`src/rtl/drawing_pkg.sv`:
```
// Shared constants for the drawing command dispatcher: FSM encoding and parameter legality limits.
package drawing_pkg;

    localparam logic [2:0] ST_IDLE  = 3'd0;
    localparam logic [2:0] ST_ISSUE = 3'd1;
    localparam logic [2:0] ST_ACKUP = 3'd2;
    localparam logic [2:0] ST_RTZ   = 3'd3;
    localparam logic [2:0] ST_ERR   = 3'd4;

    localparam int NCH_MIN = 2;
    localparam int NCH_MAX = 16;

    // True when the channel count is in range and the command field can address every channel.
    function automatic logic params_ok(input int nch, input int cmd_w);
        return (nch >= NCH_MIN) && (nch <= NCH_MAX) && ((1 << cmd_w) >= nch);
    endfunction

endpackage

```
`src/rtl/drawing_dispatch_wdog.sv`:
```
// ISSUE-phase watchdog for drawing_dispatch; only instantiated when DRAWING_DISPATCH_TIMEOUT_EN is defined.
module drawing_dispatch_wdog #(
    parameter int TIMEOUT = 255
) (
    input  logic clk,
    input  logic rst_n,
    input  logic clear,
    input  logic run,
    output logic expired
);

    localparam int CW = (TIMEOUT > 1) ? $clog2(TIMEOUT) : 1;

    logic [CW-1:0] cnt_r;

    // Expiry fires on the TIMEOUT-th ISSUE cycle so the request is held for exactly TIMEOUT cycles.
    assign expired = run && (cnt_r == CW'(TIMEOUT - 1));

    // Cycle counter: cleared while idle, advances while the request is outstanding.
    always_ff @(posedge clk or negedge rst_n) begin
        if (!rst_n) begin
            cnt_r <= {CW{1'b0}};
        end else if (clear) begin
            cnt_r <= {CW{1'b0}};
        end else if (run && !expired) begin
            cnt_r <= cnt_r + CW'(1);
        end else begin
            cnt_r <= cnt_r;
        end
    end

endmodule

```
`src/rtl/drawing_dispatch.sv`:
```
// Four-phase upstream-to-one-of-NCH channel dispatcher with registered outputs.
// Optional ISSUE watchdog enabled by defining DRAWING_DISPATCH_TIMEOUT_EN.
module drawing_dispatch
    import drawing_pkg::*;
#(
    parameter int NCH     = 8,
    parameter int CMD_W   = 4,
    parameter int DW      = 32,
    parameter int TIMEOUT = 255
) (
    input  logic             clk,
    input  logic             rst_n,
    input  logic             de_req,
    input  logic [CMD_W-1:0] de_cmd,
    input  logic [DW-1:0]    de_data,
    output logic             de_ack,
    output logic             de_err,
    output logic [NCH-1:0]   ch_req,
    output logic [DW-1:0]    ch_data,
    input  logic [NCH-1:0]   ch_ack,
    output logic             busy
);

    if (!params_ok(NCH, CMD_W) || (TIMEOUT < 1)) begin : g_param_check
        $error("drawing_dispatch: illegal NCH/CMD_W/TIMEOUT combination");
    end

    localparam logic [NCH-1:0] ONE = {{(NCH-1){1'b0}}, 1'b1};

    logic [2:0]       state_r;
    logic [CMD_W-1:0] cmd_q;
    logic [NCH-1:0]   sel_s;
    logic             ack_sel_s;
    logic             cmd_ok_s;
    logic             timeout_s;

    // Only the acknowledge of the latched channel is ever looked at.
    assign sel_s     = ONE << cmd_q;
    assign ack_sel_s = |(ch_ack & sel_s);
    assign cmd_ok_s  = {1'b0, de_cmd} < (CMD_W + 1)'(NCH);

`ifdef DRAWING_DISPATCH_TIMEOUT_EN
    drawing_dispatch_wdog #(
        .TIMEOUT (TIMEOUT)
    ) u_wdog (
        .clk     (clk),
        .rst_n   (rst_n),
        .clear   (state_r == ST_IDLE),
        .run     (state_r == ST_ISSUE),
        .expired (timeout_s)
    );
`else
    assign timeout_s = 1'b0;
`endif

    // Handshake FSM; all outputs are registered here alongside the state.
    always_ff @(posedge clk or negedge rst_n) begin
        if (!rst_n) begin
            state_r <= ST_IDLE;
            cmd_q   <= {CMD_W{1'b0}};
            ch_data <= {DW{1'b0}};
            ch_req  <= {NCH{1'b0}};
            de_ack  <= 1'b0;
            de_err  <= 1'b0;
            busy    <= 1'b0;
        end else begin
            case (state_r)
                ST_IDLE: begin
                    if (de_req) begin
                        cmd_q   <= de_cmd;
                        ch_data <= de_data;
                        busy    <= 1'b1;
                        if (cmd_ok_s) begin
                            state_r <= ST_ISSUE;
                            ch_req  <= ONE << de_cmd;
                        end else begin
                            state_r <= ST_ERR;
                            de_ack  <= 1'b1;
                            de_err  <= 1'b1;
                        end
                    end
                end
                ST_ISSUE: begin
                    // A level already high on entry counts as the acknowledge.
                    if (ack_sel_s) begin
                        state_r <= ST_ACKUP;
                        de_ack  <= 1'b1;
                        de_err  <= 1'b0;
                    end else if (timeout_s) begin
                        state_r <= ST_ERR;
                        ch_req  <= {NCH{1'b0}};
                        de_ack  <= 1'b1;
                        de_err  <= 1'b1;
                    end
                end
                ST_ACKUP: begin
                    if (!de_req) begin
                        state_r <= ST_RTZ;
                        ch_req  <= {NCH{1'b0}};
                    end
                end
                ST_RTZ: begin
                    if (!ack_sel_s) begin
                        state_r <= ST_IDLE;
                        de_ack  <= 1'b0;
                        busy    <= 1'b0;
                    end
                end
                ST_ERR: begin
                    if (!de_req) begin
                        state_r <= ST_IDLE;
                        de_ack  <= 1'b0;
                        de_err  <= 1'b0;
                        busy    <= 1'b0;
                    end
                end
                default: begin
                    state_r <= ST_IDLE;
                    ch_req  <= {NCH{1'b0}};
                    de_ack  <= 1'b0;
                    de_err  <= 1'b0;
                    busy    <= 1'b0;
                end
            endcase
        end
    end

endmodule

```
`config.mk`:
```
export PLATFORM = ihp-sg13g2
export DESIGN_NAME = drawing_dispatch
export DESIGN_NICKNAME = d
export VERILOG_FILES = /design/src/rtl/drawing_pkg.sv /design/src/rtl/drawing_dispatch_wdog.sv /design/src/rtl/drawing_dispatch.sv
export SDC_FILE = /design/constraint.sdc
export NUM_CORES = 1
export LEC_CHECK = 0
export ABC_AREA = 1
export BUFFER_PORTS_ARGS = -buffer_cell sg13g2_buf_2
export CORE_UTILIZATION = 50
export CTS_BUF_LIST = sg13g2_buf_16
export DETAILED_ROUTE_END_ITERATION = 16
export PLACE_DENSITY = 0.79
export SLEW_MARGIN = 20
export SYNTH_ARGS = -nofsm -noshare
export SYNTH_HDL_FRONTEND = slang
export SYNTH_SLANG_ARGS = --single-unit
```
`constraint.sdc`:
```
create_clock -name clk -period 1.2 [get_ports clk]
set_input_delay 0.24 -clock clk [delete_from_list [all_inputs] [get_ports clk]]
set_output_delay 0.24 -clock clk [all_outputs]
set_load 0.01 [all_outputs]
```
==> results.cfg <==
[placement]
gp_congestion = 0.5142
port_buffers = 89
placed_area_um2 = 4979
dp_hpwl_um = 6502

[cts]
htree_levels = 3
post-cts-setup-buffers = 0
insertion_delay_ns = 0.16
clk_pin_slew_ns = 0.02
cts_tree = built
clock_path_buffers = 2
ctsResizeCount = 0
numCtsBuffers = 9
cts_sinks = 50
cts_root_buf = buf_16
postCtsHoldBufs = 0

[synthesis]
synth_top_area_share_pct = 59.66
syn-num-nets = 251
ys_seq_elements = 50
synthXorXnorAreaFrac_pct = 0
avgSynthCellArea_um2 = 20.13
synthFlopType = dfrbpq_1
yosysMostFrequentCell = dfrbpq_1
synth_compound_area_share_pct = 4.728
synth_area_leaders = dfrbpq_1, mux2_1, nand2_1
synth_comb_area_leader = simple AND/OR/NAND/NOR gates
synth.distinct_cells = 22
ys_warn_count = 1
synth_area_um2 = 4106
syn_inst = 204
synthMuxAreaShare_pct = 14.14
yosys.area_share.simple_pct = 15.33
synthTopCellsByCount = dfrbpq_1, mux2_1, nand2_1
yosys.area.top_type = dfrbpq_1
yosysSeqAreaShare_pct = 59.66

[power]
vdd_drop_max_v = 0.01201
p_per_area_nw_per_um2 = 1305
leakage_nw = 196.5

[drt]
drt-total-wl_um = 7957
wl_per_cell_um = 24.87
dr.pass1.iters = 4
detail-route-antenna-nets = 0
drt-initial-drc-count = 114
drc = 0
vias = 1709
vias_per_cell = 5.341

[critical_path]
critPathMaxFanout = 8
arrival_ns = 1.10
worst_setup_path_start_kind = flip-flop
required_ns = 1.24
endpoint_kind = flip-flop
critPathKind = reg -> reg

[global_routing]
overflow = 0
grt_max_degree = 9
track_usage_pct = 7.035
grt_pass1_wl_um = 11950
grt_pass1_vias = 1794
antenna_found_initial = 0

[status]
status = complete, no violations

[sta]
hold_violations = 0
fmax_ghz = 0.9412
relSlewSlack_pct = 91.11
fin_skew_ns = 0.003043
final-setup-viol-count = 0
slew_violations = 0
fin_crit_ns = 1.062
worstMarginPinSlew_ns = 0.2228
tns_ns = 0
finalCritPeriodShare_pct = 88.54
drv_fanout = 0
rsz0062_at_grt = no

[worst_hold_path]
hp-class = in -> reg

[floorplanning]
fp-row-count = 23
start_util_pct = 52.34
coreArea_um2 = 7845
dieArea_um2 = 15780
die_w_um = 125.6
fp.dieH_um = 125.6
ios = 90
taps = 0

[finish]
fin_area_um2 = 5420
area_delta_synth_final_pct = 31.99
n_antenna_cell = 0
nNetsFinal = 363
drive_gt1_share_pct = 37.81

[job]
cap_violations = 0
## cell usage in the layout (no fill, tap or decap), types with 2 or more instances in the layout
master,Yosys,final
buf_16,0,9
mux2_1,32,32
nand3_1,20,20
inv_2,4,4
buf_8,4,2
buf_1,0,8
a21o_1,2,2
a21oi_1,2,2
nor2_2,4,4
nor2_1,7,7
nor2b_1,3,3
buf_2,0,95
nor3_1,2,2
nand2_1,27,27
inv_1,19,25
nand2b_1,5,5
nor3_2,2,2
dfrbpq_1,50,50
o21ai_1,15,15
## routing by layer
metal | track usage, % | wire length [um] | vias up
Metal1 | - | - | 948
Metal2 | 19.56 | 4820 | 743
Metal3 | 9.823 | 3046 | 18
Metal4 | 0 | 90 | 0
Metal5 | 0 | 0 | -
## power breakdown
part	internal (W)	total, W	switching, W
registers	0.00327	0.00352	0.000259
logic	0.00103	0.00196	0.000929
clock network	0.00110	0.00159	0.000490
## cell families after synthesis
kind of cell | count (synthesis)
and+or+nand+nor | 73
buffers and inverters | 29
AOI/OAI and AO/OA | 20
muxes | 32
DFF | 50
## final timing paths
path                             startpoint           to  slack [ns]  cells past startpoint
worst max-delay path             state_r[1]   ch_data[9]        0.14                      6
worst min-delay path            de_data[13]  ch_data[13]        0.27                      2
worst max register to register   state_r[1]   ch_data[9]        0.14                      6
worst min register to register       de_ack       de_ack        0.28                      2
max in group asynchronous             rst_n  ch_data[11]        0.56                      3
min in group asynchronous             rst_n   ch_data[9]        0.33                      1
## critical path: stages, from the launching register on
cell and delay [ns]:
dfrbpq_1 0.22, nor2_2 0.09, nand2_2 0.09, nor2_2 0.11, buf_8 0.11, buf_1 0.14
mux2_1 0.19
## stage by stage
| stage | hold WS (ns) | power [W] | utilization [%] | instances | worst slack, ns |
|---|---|---|---|---|---|
| 4_1_cts | 0.2533 | 0.007139 | 69.08 | 320 | 0.1305 |
| 5_1_grt | 0.2525 | 0.007431 | 69.08 | 320 | 0.03708 |
| 2_1_floorplan | 0.2911 | 0.004759 | - | 204 | 0.2937 |
| 3_5_place_dp | 0.2797 | 0.005523 | 63.46 | 305 | 0.1282 |
| 6_report | 0.2657 | 0.007074 | 69.08 | 320 | 0.1376 |
| 3_3_place_gp | 0.2756 | 0.005465 | 63.46 | 305 | 0.1440 |
## sequential cells by signal (all words and copies together) (netlist names)
name	cells
state_r	3
busy	1
cmd_q	4
ch_data	32
de_err	1
de_ack	1
ch_req	8
## layout make-up
type	instances	area, um2
Clock buffer	9	408.2
Clock inverter	6	32.66
Fill cell	359	2426
Inverter	24	143.3
Multi-Input combinational cell	125	1404
Sequential cell	50	2449
Timing Repair Buffer	106	981.6
(Power assumes the default switching activity.)
